`src/rtl/id_ex_register_if.sv`:
```
// ID/EX boundary bundle.
//   master : decode side (drives ID fields, flush/ex_busy/write-back info,
//            observes EX fields and the stall outputs)
//   slave  : the id_ex_register itself
// Signals:
//   valid_id, ra_id, rb_id, rw_id, busa_id, busb_id, imm_id, pc_id, ctrl_id  - ID payload
//   flush, ex_busy                                                          - hazard controls
//   wb_reg_write, wb_rw, wb_busw                                            - write-back port
//   valid_ex, ra_ex, rb_ex, rw_ex, busa_ex, busb_ex, imm_ex, pc_ex, ctrl_ex  - EX payload
//   stall_id (combinational), stall_cnt (registered, saturating)
interface id_ex_register_if #(
  parameter int unsigned CTRL_W = 12
);
  localparam int unsigned REG_W  = 5;
  localparam int unsigned DATA_W = 32;
  localparam int unsigned CNT_W  = 16;

  logic                valid_id;
  logic [REG_W-1:0]    ra_id;
  logic [REG_W-1:0]    rb_id;
  logic [REG_W-1:0]    rw_id;
  logic [DATA_W-1:0]   busa_id;
  logic [DATA_W-1:0]   busb_id;
  logic [DATA_W-1:0]   imm_id;
  logic [DATA_W-1:0]   pc_id;
  logic [CTRL_W-1:0]   ctrl_id;

  logic                flush;
  logic                ex_busy;
  logic                wb_reg_write;
  logic [REG_W-1:0]    wb_rw;
  logic [DATA_W-1:0]   wb_busw;

  logic                valid_ex;
  logic [REG_W-1:0]    ra_ex;
  logic [REG_W-1:0]    rb_ex;
  logic [REG_W-1:0]    rw_ex;
  logic [DATA_W-1:0]   busa_ex;
  logic [DATA_W-1:0]   busb_ex;
  logic [DATA_W-1:0]   imm_ex;
  logic [DATA_W-1:0]   pc_ex;
  logic [CTRL_W-1:0]   ctrl_ex;

  logic                stall_id;
  logic [CNT_W-1:0]    stall_cnt;

  modport master (
    output valid_id, ra_id, rb_id, rw_id, busa_id, busb_id, imm_id, pc_id, ctrl_id,
    output flush, ex_busy, wb_reg_write, wb_rw, wb_busw,
    input  valid_ex, ra_ex, rb_ex, rw_ex, busa_ex, busb_ex, imm_ex, pc_ex, ctrl_ex,
    input  stall_id, stall_cnt
  );

  modport slave (
    input  valid_id, ra_id, rb_id, rw_id, busa_id, busb_id, imm_id, pc_id, ctrl_id,
    input  flush, ex_busy, wb_reg_write, wb_rw, wb_busw,
    output valid_ex, ra_ex, rb_ex, rw_ex, busa_ex, busb_ex, imm_ex, pc_ex, ctrl_ex,
    output stall_id, stall_cnt
  );
endinterface

```
`src/rtl/id_ex_register.sv`:
```
// ID/EX pipeline register with load-use bubble insertion, multicycle-EX
// hold, branch flush and optional same-cycle write-back bypass.
// Ports:
//   clk   - pipeline clock, all state updates on the rising edge
//   reset - synchronous, active-high
//   bus   - id_ex_register_if.slave (ID payload in, EX payload out,
//           flush/ex_busy/write-back in, stall_id/stall_cnt out)
// Build option: define FORWARD_WB_EN to bypass wb_busw into busa_ex/busb_ex
// when the write-back destination matches a source index on a loading edge.
module id_ex_register #(
  parameter int unsigned CTRL_W = 12
) (
  input  logic                 clk,
  input  logic                 reset,
  id_ex_register_if.slave      bus
);
  localparam int unsigned REG_W       = 5;
  localparam int unsigned DATA_W      = 32;
  localparam int unsigned CNT_W       = 16;
  localparam int unsigned CTRL_MEM_RD = 1;

  typedef enum logic [1:0] {
    ST_RUN    = 2'd0,
    ST_HOLD   = 2'd1,
    ST_BUBBLE = 2'd2
  } state_t;

  typedef struct packed {
    logic              valid;
    logic [REG_W-1:0]  ra;
    logic [REG_W-1:0]  rb;
    logic [REG_W-1:0]  rw;
    logic [DATA_W-1:0] busa;
    logic [DATA_W-1:0] busb;
    logic [DATA_W-1:0] imm;
    logic [DATA_W-1:0] pc;
    logic [CTRL_W-1:0] ctrl;
  } ex_t;

  state_t            state_q, state_d;
  ex_t               ex_q, ex_d;
  logic [CNT_W-1:0]  cnt_q, cnt_d;
  logic              load_use;
  logic              stall;
  logic [DATA_W-1:0] busa_sel;
  logic [DATA_W-1:0] busb_sel;

  // Load in EX whose destination feeds a source of the ID instruction.
  assign load_use = bus.valid_id & ex_q.valid & ex_q.ctrl[CTRL_MEM_RD] &
                    (ex_q.rw != '0) &
                    ((ex_q.rw == bus.ra_id) | (ex_q.rw == bus.rb_id));

  assign stall = (bus.ex_busy | load_use) & ~bus.flush & ~reset;

`ifdef FORWARD_WB_EN
  // Register bank writes on the same edge ID samples it; take the new value.
  logic fwd_a, fwd_b;
  assign fwd_a    = bus.wb_reg_write & (bus.wb_rw != '0) & (bus.wb_rw == bus.ra_id);
  assign fwd_b    = bus.wb_reg_write & (bus.wb_rw != '0) & (bus.wb_rw == bus.rb_id);
  assign busa_sel = fwd_a ? bus.wb_busw : bus.busa_id;
  assign busb_sel = fwd_b ? bus.wb_busw : bus.busb_id;
`else
  logic unused_wb;
  assign unused_wb = ^{bus.wb_reg_write, bus.wb_rw, bus.wb_busw};
  assign busa_sel  = bus.busa_id;
  assign busb_sel  = bus.busb_id;
`endif

  // State and payload registers.
  always_ff @(posedge clk) begin
    if (reset) begin
      state_q <= ST_RUN;
      ex_q    <= '0;
      cnt_q   <= '0;
    end else begin
      state_q <= state_d;
      ex_q    <= ex_d;
      cnt_q   <= cnt_d;
    end
  end

  // Next state / next payload, in flush > ex_busy > load_use > load order.
  always_comb begin
    state_d = state_q;
    ex_d    = ex_q;
    cnt_d   = cnt_q;

    if (bus.flush) begin
      state_d = ST_RUN;
      ex_d    = '0;
    end else if (bus.ex_busy) begin
      state_d = ST_HOLD;
    end else if (load_use) begin
      state_d = ST_BUBBLE;
      ex_d    = '0;
    end else begin
      state_d    = ST_RUN;
      ex_d.valid = bus.valid_id;
      ex_d.ra    = bus.ra_id;
      ex_d.rb    = bus.rb_id;
      ex_d.rw    = bus.rw_id;
      ex_d.busa  = busa_sel;
      ex_d.busb  = busb_sel;
      ex_d.imm   = bus.imm_id;
      ex_d.pc    = bus.pc_id;
      ex_d.ctrl  = bus.valid_id ? bus.ctrl_id : '0;
    end

    if (stall && (cnt_q != '1)) begin
      cnt_d = cnt_q + CNT_W'(1);
    end
  end

  assign bus.valid_ex  = ex_q.valid;
  assign bus.ra_ex     = ex_q.ra;
  assign bus.rb_ex     = ex_q.rb;
  assign bus.rw_ex     = ex_q.rw;
  assign bus.busa_ex   = ex_q.busa;
  assign bus.busb_ex   = ex_q.busb;
  assign bus.imm_ex    = ex_q.imm;
  assign bus.pc_ex     = ex_q.pc;
  assign bus.ctrl_ex   = ex_q.ctrl;
  assign bus.stall_id  = stall;
  assign bus.stall_cnt = cnt_q;
endmodule

```
`src/flat_wrapper.sv`:
```
// flat-port wrapper written by rule: the top's interface ports become plain ports
module id_ex_register_flat 
#(
  parameter int unsigned CTRL_W = 12
)
  (clk, reset, bus_valid_id, bus_ra_id, bus_rb_id, bus_rw_id, bus_busa_id, bus_busb_id, bus_imm_id, bus_pc_id, bus_ctrl_id, bus_flush, bus_ex_busy, bus_wb_reg_write, bus_wb_rw, bus_wb_busw, bus_valid_ex, bus_ra_ex, bus_rb_ex, bus_rw_ex, bus_busa_ex, bus_busb_ex, bus_imm_ex, bus_pc_ex, bus_ctrl_ex, bus_stall_id, bus_stall_cnt);
  id_ex_register_if #(.CTRL_W(CTRL_W)) bus_i ();
  input  logic clk;
  input  logic reset;
  input wire logic [$bits(bus_i.valid_id)-1:0] bus_valid_id;
  input wire logic [$bits(bus_i.ra_id)-1:0] bus_ra_id;
  input wire logic [$bits(bus_i.rb_id)-1:0] bus_rb_id;
  input wire logic [$bits(bus_i.rw_id)-1:0] bus_rw_id;
  input wire logic [$bits(bus_i.busa_id)-1:0] bus_busa_id;
  input wire logic [$bits(bus_i.busb_id)-1:0] bus_busb_id;
  input wire logic [$bits(bus_i.imm_id)-1:0] bus_imm_id;
  input wire logic [$bits(bus_i.pc_id)-1:0] bus_pc_id;
  input wire logic [$bits(bus_i.ctrl_id)-1:0] bus_ctrl_id;
  input wire logic [$bits(bus_i.flush)-1:0] bus_flush;
  input wire logic [$bits(bus_i.ex_busy)-1:0] bus_ex_busy;
  input wire logic [$bits(bus_i.wb_reg_write)-1:0] bus_wb_reg_write;
  input wire logic [$bits(bus_i.wb_rw)-1:0] bus_wb_rw;
  input wire logic [$bits(bus_i.wb_busw)-1:0] bus_wb_busw;
  output wire logic [$bits(bus_i.valid_ex)-1:0] bus_valid_ex;
  output wire logic [$bits(bus_i.ra_ex)-1:0] bus_ra_ex;
  output wire logic [$bits(bus_i.rb_ex)-1:0] bus_rb_ex;
  output wire logic [$bits(bus_i.rw_ex)-1:0] bus_rw_ex;
  output wire logic [$bits(bus_i.busa_ex)-1:0] bus_busa_ex;
  output wire logic [$bits(bus_i.busb_ex)-1:0] bus_busb_ex;
  output wire logic [$bits(bus_i.imm_ex)-1:0] bus_imm_ex;
  output wire logic [$bits(bus_i.pc_ex)-1:0] bus_pc_ex;
  output wire logic [$bits(bus_i.ctrl_ex)-1:0] bus_ctrl_ex;
  output wire logic [$bits(bus_i.stall_id)-1:0] bus_stall_id;
  output wire logic [$bits(bus_i.stall_cnt)-1:0] bus_stall_cnt;
  assign bus_i.valid_id = bus_valid_id;
  assign bus_i.ra_id = bus_ra_id;
  assign bus_i.rb_id = bus_rb_id;
  assign bus_i.rw_id = bus_rw_id;
  assign bus_i.busa_id = bus_busa_id;
  assign bus_i.busb_id = bus_busb_id;
  assign bus_i.imm_id = bus_imm_id;
  assign bus_i.pc_id = bus_pc_id;
  assign bus_i.ctrl_id = bus_ctrl_id;
  assign bus_i.flush = bus_flush;
  assign bus_i.ex_busy = bus_ex_busy;
  assign bus_i.wb_reg_write = bus_wb_reg_write;
  assign bus_i.wb_rw = bus_wb_rw;
  assign bus_i.wb_busw = bus_wb_busw;
  assign bus_valid_ex = bus_i.valid_ex;
  assign bus_ra_ex = bus_i.ra_ex;
  assign bus_rb_ex = bus_i.rb_ex;
  assign bus_rw_ex = bus_i.rw_ex;
  assign bus_busa_ex = bus_i.busa_ex;
  assign bus_busb_ex = bus_i.busb_ex;
  assign bus_imm_ex = bus_i.imm_ex;
  assign bus_pc_ex = bus_i.pc_ex;
  assign bus_ctrl_ex = bus_i.ctrl_ex;
  assign bus_stall_id = bus_i.stall_id;
  assign bus_stall_cnt = bus_i.stall_cnt;
  id_ex_register #(.CTRL_W(CTRL_W)) u_core (.clk(clk), .reset(reset), .bus(bus_i));
endmodule
```
`config.mk`:
```
export PLATFORM = asap7
export DESIGN_NAME = id_ex_register_flat
export DESIGN_NICKNAME = d
export VERILOG_FILES = /design/src/rtl/id_ex_register_if.sv /design/src/rtl/id_ex_register.sv /design/src/flat_wrapper.sv
export SDC_FILE = /design/constraint.sdc
export NUM_CORES = 1
export LEC_CHECK = 0
export ABC_AREA = 1
export BUFFER_PORTS_ARGS = -buffer_cell BUFx4_ASAP7_75t_R
export CAP_MARGIN = 0
export CORE_MARGIN = 1
export CORE_UTILIZATION = 54
export CORNER = BC
export DETAILED_ROUTE_END_ITERATION = 8
export PLACE_DENSITY = 0.88
export SYNTH_ARGS = -nofsm -noshare
export SYNTH_HDL_FRONTEND = slang
export SYNTH_SLANG_ARGS = --single-unit
export TNS_END_PERCENT = 30
```
`constraint.sdc`:
```
# times in ps, capacitances in fF
create_clock -name clk -period 570 [get_ports clk]
set_input_delay 85.5 -clock clk [delete_from_list [all_inputs] [get_ports clk]]
set_output_delay 85.5 -clock clk [all_outputs]
set_load 5 [all_outputs]
```
Word level (Yosys, flattened, before mapping)
Index checks and enable logic that the tools add are counted.

Output and inout port bits: 173. Logic and storage cells: 29. Bits in registers: 172. Bits of input ports: 198.

Eq/ne operators: 3. Bitwise logic cells: 10. Muxes and demuxes: 2. Add/subtract/negate cells: 1. Reductions and logical operators: 3.

Operators with widths (count): 156-bit 2-to-1 mux (1); 16-bit by 1-bit adder with 16-bit output (second input constant) (1); 16-bit inequality test (second input constant) (1); 12-bit 2-to-1 mux (1); 5-bit == test (2); 1-bit AND (6); 5-bit nonzero test (1); 1-bit NOT (2); 1-bit OR (2); 2-bit OR reduction (1); 1-bit logical AND (1).

Longest topological paths before layout
Gate-level depths: netlist of the first run.

Depth after elaboration: 8. Depth in mapped cells: 9. Mapped depth without buffers: 9.

Least setup slack after synthesis of the first run
No wires, ideal clock.

Path type: input to output. Start: in bus_ra_id[1]. End: out bus_stall_id. Slack: 252.2 ps. Required time: 484.5 ps. Arrival: 232.3 ps. Cell stages on the path: 7. Cell sequence: XNOR2x2 > NOR2x1 > NAND3x1 > AOI21x1 > OAI21x1 > BUFx2 > INVx1.

Longest elaborated chain between the ends: 6.

Ends and longest elaborated chain: start: declaration (line flat_wrapper.sv:11) `input wire logic [$bits(bus_i.ra_id)-1:0] bus_ra_id;`; 5-bit == test (line id_ex_register.sv:51) `((ex_q.rw == bus.ra_id) | (ex_q.rw == bus.rb_id));`; 1-bit OR (line id_ex_register.sv:51); 1-bit AND (line id_ex_register.sv:50) `(ex_q.rw != '0) &`; 1-bit OR (line id_ex_register.sv:53) `assign stall = (bus.ex_busy | load_use) & ~bus.flush & ~reset;`; 1-bit AND (2 in a row) (line id_ex_register.sv:53); end: declaration (line flat_wrapper.sv:33) `output wire logic [$bits(bus_i.stall_id)-1:0] bus_stall_id;`.

No other way between the ends.

Worst setup path after layout of the first run
Start: reg u_core.ex_q, in the netlist u_core.bus.rw_ex[1]. End: out bus_stall_id.

Longest elaborated chain between the ends: 6. Elaborated cells between the ends (all ways): 9. Classes of those cells: 2 x eq/ne; 6 x bitwise; 1 x reduce/logical.

Ends and longest elaborated chain: start: declaration (line id_ex_register.sv:41) `ex_t ex_q, ex_d;`; start signal: assignment (line id_ex_register.sv:73) `ex_q <= '0;`; start signal: assignment (line id_ex_register.sv:77) `ex_q <= ex_d;`; 5-bit == test or 5-bit nonzero test (tied branches) (line id_ex_register.sv:51, id_ex_register.sv:50); 1-bit OR or 1-bit AND (tied branches) (line id_ex_register.sv:51, id_ex_register.sv:49); 1-bit AND (*) (line id_ex_register.sv:50); 1-bit OR (*) (line id_ex_register.sv:53); 1-bit AND (*) (2 in a row) (line id_ex_register.sv:53).

Mark *: on every way between the ends. The rest lies on a longest branch, timed or not.

==> impl_metrics.env, run 1 <==
export IMPL_slowest_delay_ps=62
export IMPL_synth_top_cell_by_area="DFFHQNx1"
export IMPL_cp_buffers_inverters=2
export IMPL_end_kind="primary output"
export IMPL_tightest_slew_ps=304
export IMPL_ant_nets=0
export IMPL_ys_warnings_count=1
export IMPL_tns_ps=0
export IMPL_design_die_area_um2=269
export IMPL_place_congestion=0.560
export IMPL_crit_chain="XNOR2x2 > NOR2x1 > NAND3x1 > AOI21x1 > OAI21x1 > INVx1 > BUFx4"
export IMPL_drt_total_wl_um=2500
export IMPL_fin_area_um2=152
export IMPL_postSynthCellCount=840
export IMPL_synth_top_cells_by_count="INVx1 (173), DFFHQNx1 (172), NOR2x1 (157)"
export IMPL_nets=1339
export IMPL_post_route_period_util=0.644
export IMPL_drc=0
export IMPL_wl_per_cell_um=1.98
export IMPL_first_pass_iters=4
export IMPL_crit_cells=7
export IMPL_ir_worst_vdd_mv=2.50
export IMPL_vias=8067
export IMPL_grt_pass1_wl_um=3880
export IMPL_clkLatencyLatePin_ps=63
export IMPL_worst_endpoint_required_ps=485
export IMPL_ys_flop_type="DFFHQNx1"
export IMPL_row_count=53
export IMPL_min_period_ps=367
export IMPL_cp_arrival_ps=282
export IMPL_rsz0062_at_grt="false"
export IMPL_reg2regPathDepth=7
export IMPL_num_io_pins=371
export IMPL_finClkSkew_ps=4.33
export IMPL_clk_pin_slew_ps=17
export IMPL_ctsLongestPathBuffers=2
export IMPL_startpoint_type="register"
export IMPL_placed_area_um2=146
export IMPL_finalPower_mw=1.10
export IMPL_grt_pass1_vias=7815
export IMPL_multiInputGateArea_um2=50.0
export IMPL_drt_initial_drc_count=214
export IMPL_syn_num_nets=1038
export IMPL_hp_class="primary input to register"
export IMPL_maxCapViolCount=0
export IMPL_yosysSeqAreaShare=0.447
export IMPL_drt_vias_per_instance=6.40
export IMPL_crit_fanout=17
export IMPL_syn_avg_cell_area_um2=0.134
export IMPL_syn_cell_area_um2=112
export IMPL_die_height_um=16.4
export IMPL_setup_viol=0
export IMPL_max_slew_margin=0.0509
export IMPL_numCtsBuffers=17
export IMPL_nFillCells=1006
export IMPL_grt_max_degree=108
export IMPL_ys_ff_latch=172
export IMPL_syn2layout_area_growth_pct=35.6
export IMPL_grt_usage=0.113
export IMPL_hold_depth=3
export IMPL_postCtsSetupBuffers=0
export IMPL_run_status="complete, no violations"
export IMPL_synth_area_top_cells="DFFHQNx1 (45%), AOI22x1 (19%), NOR2x1 (12%)"
export IMPL_cts_htree_levels=4
export IMPL_clock_sinks=172
export IMPL_die_w_um=16.4
export IMPL_fmax_mhz=2720
export IMPL_power_leakage_nw=95.0
export IMPL_power_density_nw_per_um2=7220
export IMPL_drive_above_1_share=0.355
export IMPL_portBuffers=332
export IMPL_dpl_hpwl_um=1850
export IMPL_synth_cell_type_count=22
export IMPL_grt_overflow_total=0
export IMPL_n_antenna_cell=0
export IMPL_hold_ws_ps=36.5
export IMPL_start_util=0.546
export IMPL_slew_violations=0
export IMPL_seq_area_um2=50.2
export IMPL_cts_resized=0
export IMPL_yosysMostFrequentCell="INVx1"
export IMPL_cts_hold_buffers=0
export IMPL_critPathKind="register to primary output"
export IMPL_slowest_stage="OAI21x1"
export IMPL_async_flop_share=0
export IMPL_cp_top_family="compound AO/OA/AOI/OAI gates"
export IMPL_cts_tree="built"
export IMPL_yosysTopAreaCellShare=0.447
export IMPL_hold_viol_final=0
export IMPL_coreArea_um2=206
export IMPL_cts_root_buf="BUFx4"
metal layers:
| metal | wire (µm) | global-route usage | up-vias |
|---|---|---|---|
| M1 | - | - | 3243 |
| M2 | 878 | 0.240 | 4105 |
| M3 | 1050 | 0.196 | 516 |
| M4 | 354 | 0.0725 | 203 |
| M5 | 216 | 0.0545 | 0 |
| M6 | 0 | 0 | 0 |
| M7 | 0 | 0 | - |
kinds of logic (layout without fill, tap and decap cells):
| logic type | after synthesis | in the layout | share of synthesized area |
|---|---|---|---|
| AOI/OAI and AO/OA | 191 | 191 | 0.235 |
| xor gates and xnor gates | 22 | 22 | 0.0314 |
| buffers and inverters | 233 | 547 | 0.108 |
| DFF | 172 | 172 | 0.447 |
| and+or+nand+nor | 222 | 222 | 0.179 |
metrics by stage:
| step | instances | setup WS [ps] | utilization |
|---|---|---|---|
| after CTS | 1260 | 201 | 0.740 |
| final | 1260 | 203 | 0.740 |
| after detailed placement | 1228 | 214 | 0.709 |
| after global placement | 1228 | 215 | 0.709 |
| after global routing | 1260 | 190 | 0.740 |
| after floorplan | 840 | 252 | - |
layout by cell type (no fill, tap or decap), types with 2 or more instances in the layout:
cell and n:
AND2x2 8, AND3x1 3, AO21x1 4, AOI21x1 28, AOI22x1 143, BUFx10 16
BUFx24 2, BUFx3 2, BUFx4 333, BUFx4f 2, BUFx6f 5, CKINVDCx5p33 2
DFFHQNx1 172, INVx1 172, INVx2 3, INVx3 3, INVx5 3, INVx6 2
NAND2x1 45, NAND3x1 3, NOR2x1 157, NOR2x2 3, OAI21x1 15, XNOR2x2 8
XOR2x2 14
state kept, by name (all words and copies together), names as in the netlist:
signal / cells
u_core.bus.pc_ex: 32
u_core.bus.ctrl_ex: 12
u_core.bus.rw_ex: 5
u_core.bus.ra_ex: 5
u_core.bus.rb_ex: 5
u_core.bus.imm_ex: 32
u_core.bus.busa_ex: 32
u_core.bus.valid_ex: 1
u_core.bus.stall_cnt: 16
u_core.bus.busb_ex: 32
path summary, 6_finish.rpt:
kind,startpoint,end,slack (ps)
worst max-delay path,u_core.bus.rw_ex[1],bus_stall_id,203
worst min-delay path,bus_busb_id[2],u_core.bus.busb_ex[2],36
worst max register to register,u_core.bus.stall_cnt[0],u_core.bus.stall_cnt[13],263
worst min register to register,u_core.bus.stall_cnt[15],u_core.bus.stall_cnt[15],41
final cells by class:
class	instances	share of cell area
clock inverter	10	0.0108
inverter	176	0.0511
timing repair buffer	339	0.229
clock buffer	22	0.0310
tap	106	0.0203
multi-input combinational	435	0.328
sequential	172	0.330
where the power goes:
group / switching (mW) / total [mW] / internal (mW)
sequential: 0.00451 / 0.475 / 0.470
combinational: 0.100 / 0.183 / 0.0828
clock: 0.194 / 0.441 / 0.247
total: 0.299 / 1.10 / 0.800
worst reg2reg max path: stages (launching register included):
cell	delay, ps
DFFHQNx1	50
NOR2x2	20
NAND3x2	15
NOR3x1	22
AND4x1	84
NOR2x2	64
AND2x2	37
NOR2x1	7
Power figures use the tool's default switching activity.
==> run 2: changes to the inputs <==
--- a/config.mk
+++ b/config.mk
@@ -5,14 +5,14 @@
 export SDC_FILE = /design/constraint.sdc
 export NUM_CORES = 1
 export LEC_CHECK = 0
-export ABC_AREA = 1
+export ABC_AREA = 0
 export BUFFER_PORTS_ARGS = -buffer_cell BUFx4_ASAP7_75t_R
 export CAP_MARGIN = 0
 export CORE_MARGIN = 1
-export CORE_UTILIZATION = 54
+export CORE_UTILIZATION = 49
 export CORNER = BC
 export DETAILED_ROUTE_END_ITERATION = 8
-export PLACE_DENSITY = 0.88
+export PLACE_DENSITY = 0.82
 export SYNTH_ARGS = -nofsm -noshare
 export SYNTH_HDL_FRONTEND = slang
 export SYNTH_SLANG_ARGS = --single-unit
==> constraint.sdc (replaced) <==
# times in ps, capacitances in fF
create_clock -name clk -period 340 [get_ports clk]
set_input_delay 51 -clock clk [delete_from_list [all_inputs] [get_ports clk]]
set_output_delay 51 -clock clk [all_outputs]
set_load 5 [all_outputs]
==> run 2 against run 1 <==
Clock power is 79% higher. Count of clock-buffer cells in the layout is 3 higher. Core utilization is 4.6 points lower. Clock skew is 0.12 ps higher. Sequential power is 68% higher. Largest cell class unchanged. Total power is 68% higher. First-iteration DRC count is 7.5% lower.
==> impl_metrics.env, run 2 <==
export IMPL_drt_total_wl_um=2480
export IMPL_grt_pass1_wl_um=3800
export IMPL_dpl_hpwl_um=1810
export IMPL_cp_buffers_inverters=1
export IMPL_grt_max_degree=157
export IMPL_drc=0
export IMPL_cts_htree_levels=4
export IMPL_ir_worst_vdd_mv=4.71
export IMPL_finalPower_mw=1.84
export IMPL_ys_flop_type="DFFHQNx1"
export IMPL_layout_commonest_cell="BUFx4"
export IMPL_die_height_um=16.6
export IMPL_p_sw_mw=0.429
export IMPL_cts_root_buf="BUFx4"
export IMPL_die_w_um=16.6
export IMPL_p_int_mw=1.41
export IMPL_syn_avg_cell_area_um2=0.131
export IMPL_hold_viol_final=0
export IMPL_cp_top_family="simple AND/OR/NAND/NOR gates"
export IMPL_portBuffers=332
export IMPL_dp_cells=1186
export IMPL_crit_chain="XOR2x2 > AND5x1 > NOR2x1 > OA21x2 > NOR3x1 > BUFx4"
export IMPL_yosysSeqAreaShare=0.479
export IMPL_reg2regPathDepth=6
export IMPL_holdPathEnd="u_core.bus.stall_cnt[15]"
export IMPL_grt_pass1_vias=7423
export IMPL_tightest_slew_ps=271
export IMPL_syn2layout_area_growth_pct=38.4
export IMPL_critPathKind="register to primary output"
export IMPL_cts_resized=0
export IMPL_power_leakage_nw=92.7
export IMPL_mostFrequentLayoutCells="BUFx4 (333), INVx1 (178), DFFHQNx1 (172)"
export IMPL_end_kind="primary output"
export IMPL_yosysMostFrequentCell="INVx1"
export IMPL_wl_per_cell_um=2.03
export IMPL_async_flop_share=0
export IMPL_drt_vias_per_instance=6.43
export IMPL_slowest_delay_ps=49
export IMPL_final_core_util=0.694
export IMPL_first_pass_iters=4
export IMPL_max_slew_margin=0.153
export IMPL_synth_cell_type_count=28
export IMPL_yosysTopAreaCellShare=0.479
export IMPL_drive_above_1_share=0.496
export IMPL_n_antenna_cell=0
export IMPL_clk_pin_slew_ps=14
export IMPL_ys_ff_latch=172
export IMPL_seqPwrFrac=0.432
export IMPL_synth_top_cells_by_count="INVx1 (178), DFFHQNx1 (172), AND2x2 (158)"
export IMPL_grt_overflow_total=0
export IMPL_post_route_period_util=0.917
export IMPL_min_period_ps=312
export IMPL_switching_share=0.233
export IMPL_tns_ps=0
export IMPL_ant_nets=0
export IMPL_hold_depth=2
export IMPL_place_congestion=0.567
export IMPL_coreArea_um2=209
export IMPL_slew_violations=0
export IMPL_syn_cell_area_um2=105
export IMPL_nets=1297
export IMPL_row_count=53
export IMPL_grt_usage=0.107
export IMPL_ys_warnings_count=1
export IMPL_maxCapViolCount=0
export IMPL_synth_area_top_cells="DFFHQNx1 (48%), AO22x1 (18%), AND2x2 (13%)"
export IMPL_ctsLongestPathBuffers=2
export IMPL_setup_viol=0
export IMPL_r2r_end="u_core.bus.stall_cnt[14]"
export IMPL_cts_hold_buffers=0
export IMPL_hold_start="reset"
export IMPL_hp_class="primary input to register"
export IMPL_worstReg2RegStart="u_core.bus.stall_cnt[0]"
export IMPL_pwr_share_comb=0.140
export IMPL_worst_endpoint_required_ps=289
export IMPL_postCtsSetupBuffers=0
export IMPL_run_status="complete, no violations"
export IMPL_hold_ws_ps=6.15
export IMPL_rsz0062_at_grt="false"
export IMPL_postSynthCellCount=798
export IMPL_num_io_pins=371
export IMPL_crit_fanout=22
export IMPL_power_share_clock=0.428
export IMPL_clock_sinks=172
export IMPL_drt_initial_drc_count=198
export IMPL_start_util=0.502
export IMPL_clkLatencyLatePin_ps=63
export IMPL_finClkSkew_ps=4.45
export IMPL_numCtsBuffers=17
export IMPL_cts_tree="built"
export IMPL_design_die_area_um2=276
export IMPL_synth_top_cell_by_area="DFFHQNx1"
export IMPL_power_density_nw_per_um2=12700
export IMPL_ff2ff_setup_slack_ps=58
export IMPL_fmax_mhz=3210
export IMPL_cp_arrival_ps=261
export IMPL_startpoint_type="register"
export IMPL_slowest_stage="DFFHQNx1"
export IMPL_syn_num_nets=996
export IMPL_vias=7835
export IMPL_final_cells=1218
-- run 2: changes by cell type after synthesis, moves of 25 or more --
cell,change
AND2x2,+150
NOR2x1,-147
AO22x1,+144
AOI22x1,-143
NAND2x1,-38
AOI21x1,-25
-- run 2: kinds of logic (layout without fill, tap and decap cells) --
kind of cell           after synthesis  count (layout)  share of synthesized area
flip-flops                         172             172                      0.479
XOR/XNOR                            11              11                     0.0169
AO/OA/AOI/OAI                      177             177                      0.213
buffers and inverters              235             549                      0.116
AND/OR/NAND/NOR                    203             203                      0.175
-- run 2: how the worst max path moves through the flow --
stage	start	end	slack, ps	depth (start not counted)
3_5_place_dp	u_core.bus.stall_cnt[0]	u_core.bus.stall_cnt[14]	62	6
5_1_grt	u_core.bus.rw_ex[4]	bus_stall_id	20	6
2_1_floorplan	bus_ra_id[4]	bus_stall_id	90	7
6_report	u_core.bus.rw_ex[4]	bus_stall_id	28	6
3_3_place_gp	u_core.bus.stall_cnt[0]	u_core.bus.stall_cnt[14]	65	6
4_1_cts	u_core.bus.rw_ex[0]	bus_stall_id	27	6
-- run 2: power by group through the flow --
stage	logic [mW]	registers, mW	clock network, mW
final	0.258	0.796	0.790
after global placement	0.256	0.820	0
after detailed placement	0.257	0.820	0
after CTS	0.258	0.796	0.795
after floorplan	0.149	0.819	0
after global routing	0.267	0.796	0.817
-- run 2: layout make-up --
cell class	count	area [µm²]
clock buffer	25	5.57
clock inverter	7	1.11
fill	1020	63.8
inverter	178	7.79
multi-input combinational	391	42.5
sequential	172	50.2
tap	106	3.09
timing repair buffer	339	34.7
-- run 2: stage by stage --
stage / setup slack [ps] / area [µm²]
5_1_grt: 19.7 / 145
3_3_place_gp: 64.7 / 138
2_1_floorplan: 90.1 / 105
4_1_cts: 27.0 / 145
3_5_place_dp: 62.3 / 138
6_report: 28.3 / 145
-- run 2: worst register-to-register path, stage by stage (launching register included) --
cell      delay, ps
DFFHQNx1         49
OR4x2            40
OR5x1            52
OR4x1            32
AND4x2           36
NAND3x2          40
AND3x2           24
-- run 2: routing by layer --
layer / routed length (µm) / vias to the layer above / track usage
M7: 0 / - / 0
M6: 0 / 4 / 0
M5: 257 / 4 / 0.0690
M4: 248 / 241 / 0.0476
M3: 1060 / 514 / 0.190
M2: 905 / 3915 / 0.227
M1: - / 3157 / -
==> run 3: changes to the inputs <==
==> constraint.sdc (replaced) <==
# times in ps, capacitances in fF
create_clock -name clk -period 320 [get_ports clk]
set_input_delay 48 -clock clk [delete_from_list [all_inputs] [get_ports clk]]
set_output_delay 48 -clock clk [all_outputs]
set_load 5 [all_outputs]
==> run 3 against run 2 <==
The flow now finishes with violations (slew limit). First-iteration DRC count grew 6.6%. Final cell count hardly changed. Non-clock buffer count rose by 1. Clock skew up 0.053 ps. Critical endpoint unchanged. Flip-flop and latch count unchanged. Critical path type unchanged. Largest cell class unchanged. Sequential share of layout area grew 0.066 points. Critical path depth is the same. Count of clock-buffer cells in the layout stayed put. Sequential power rose by 6.2%.
==> impl_metrics.env, run 3 (synthesis gave the netlist of run 2 again) <==
export IMPL_max_slew_margin=-0.00281
export IMPL_postCtsSetupBuffers=0
export IMPL_worstReg2RegStart="u_core.bus.stall_cnt[0]"
export IMPL_final_core_util=0.693
export IMPL_die_w_um=16.6
export IMPL_power_leakage_nw=92.4
export IMPL_reg2regPathDepth=6
export IMPL_grt_overflow_total=0
export IMPL_vias=7869
export IMPL_endpoint="bus_stall_id"
export IMPL_worst_endpoint_required_ps=272
export IMPL_post_route_period_util=0.958
export IMPL_cts_tree="built"
export IMPL_cts_hold_buffers=1
export IMPL_die_height_um=16.6
export IMPL_setup_viol=0
export IMPL_clock_sinks=172
export IMPL_dpl_hpwl_um=1810
export IMPL_r2r_end="u_core.bus.stall_cnt[12]"
export IMPL_row_count=53
export IMPL_cts_resized=0
export IMPL_nets=1298
export IMPL_hold_viol_final=0
export IMPL_start_util=0.502
export IMPL_crit_fanout=22
export IMPL_finClkSkew_ps=4.50
export IMPL_critPathLaunch="u_core.bus.rw_ex[3]"
export IMPL_fin_ws_ps=13.5
export IMPL_syn2layout_area_growth_pct=38.1
export IMPL_ant_nets=0
export IMPL_portBuffers=332
export IMPL_grt_max_degree=157
export IMPL_first_pass_iters=4
export IMPL_tns_ps=0
export IMPL_min_period_ps=306
export IMPL_wl_per_cell_um=2.04
export IMPL_drt_vias_per_instance=6.46
export IMPL_violations="slew limit"
export IMPL_drc=0
export IMPL_grt_usage=0.108
export IMPL_drt_total_wl_um=2480
export IMPL_drive_above_1_share=0.497
export IMPL_ctsLongestPathBuffers=2
export IMPL_fmax_mhz=3260
export IMPL_place_congestion=0.559
export IMPL_end_kind="primary output"
export IMPL_cp_arrival_ps=258
export IMPL_num_io_pins=371
export IMPL_dp_worst_setup_slack_ps=58.3
export IMPL_clk_pin_slew_ps=16
export IMPL_drt_initial_drc_count=211
export IMPL_maxCapViolCount=0
export IMPL_power_density_nw_per_um2=13200
export IMPL_cts_root_buf="BUFx4"
export IMPL_critPathKind="register to primary output"
export IMPL_mostFrequentLayoutCells="BUFx4 (333), INVx1 (178), DFFHQNx1 (172)"
export IMPL_ff2ff_setup_slack_ps=59
export IMPL_slew_violations=8
export IMPL_ir_worst_vdd_mv=5.13
export IMPL_coreArea_um2=209
export IMPL_startpoint_type="register"
export IMPL_n_antenna_cell=0
export IMPL_rsz0062_at_grt="false"
export IMPL_hp_class="primary input to register"
export IMPL_run_status="finished, violations left"
export IMPL_design_die_area_um2=276
export IMPL_tightest_slew_ps=321
export IMPL_grt_pass1_wl_um=3820
export IMPL_layout_commonest_cell="BUFx4"
export IMPL_clkLatencyLatePin_ps=63
export IMPL_cts_htree_levels=4
export IMPL_grt_pass1_vias=7488
export IMPL_numCtsBuffers=17
==> run 3: cell types whose count changed in the layout (fill, tap and decap cells not counted), sizes merged <==
cell	delta
BUF	+1
==> run 3: per-layer routing <==
metal / track usage / wire [µm]
M2: 0.225 / 887
M7: 0 / 0
M4: 0.0518 / 267
M5: 0.0650 / 245
M6: 0 / 0
M3: 0.194 / 1080
==> run 3: final cells by class <==
class                           instances  area (µm²)
Fill cell                            1036        64.1
Sequential cell                       172        50.2
Multi-Input combinational cell        391        42.5
Timing Repair Buffer                  340        34.7
Inverter                              178        7.79
Clock buffer                           25        5.18
Tap cell                              106        3.09
Clock inverter                          7        1.15
==> run 3: power breakdown <==
group	internal, mW	switching (mW)	leakage [nW]
Sequential	0.838	0.00763	28.2
Combinational	0.157	0.119	58.7
Clock	0.467	0.327	5.51
==> run 3: worst min path at each step <==
stage | from | end | slack (ps) | cells past startpoint
final | bus_busa_id[13] | u_core.bus.busa_ex[13] | 14 | 3
after global routing | bus_pc_id[12] | u_core.bus.pc_ex[12] | 11 | 3
after CTS | reset | u_core.bus.stall_cnt[15] | 11 | 3
after global placement | u_core.bus.stall_cnt[15] | u_core.bus.stall_cnt[15] | 38 | 1
after floorplan | u_core.bus.stall_cnt[6] | u_core.bus.stall_cnt[6] | 37 | 1
after detailed placement | u_core.bus.stall_cnt[15] | u_core.bus.stall_cnt[15] | 39 | 1
==> run 3: worst max-delay path, cell delays in order, from the launching register on <==
cell and delay, ps:
DFFHQNx1 48, XOR2x2 28, AND5x1 32, NOR2x1 11, OA21x2 38, NOR3x1 14
BUFx4 23
==> run 3: stage by stage <==
| stage | std cells | hold WS, ps | power, mW | cell area [µm²] |
|---|---|---|---|---|
| floorplan | 798 | 36.7 | 1.03 | 105 |
| global placement | 1186 | 38.4 | 1.14 | 138 |
| detailed placement | 1186 | 38.9 | 1.14 | 138 |
| CTS | 1219 | 11.5 | 1.92 | 145 |
| global route | 1219 | 11.0 | 1.96 | 145 |
| finish | 1219 | 13.9 | 1.91 | 145 |
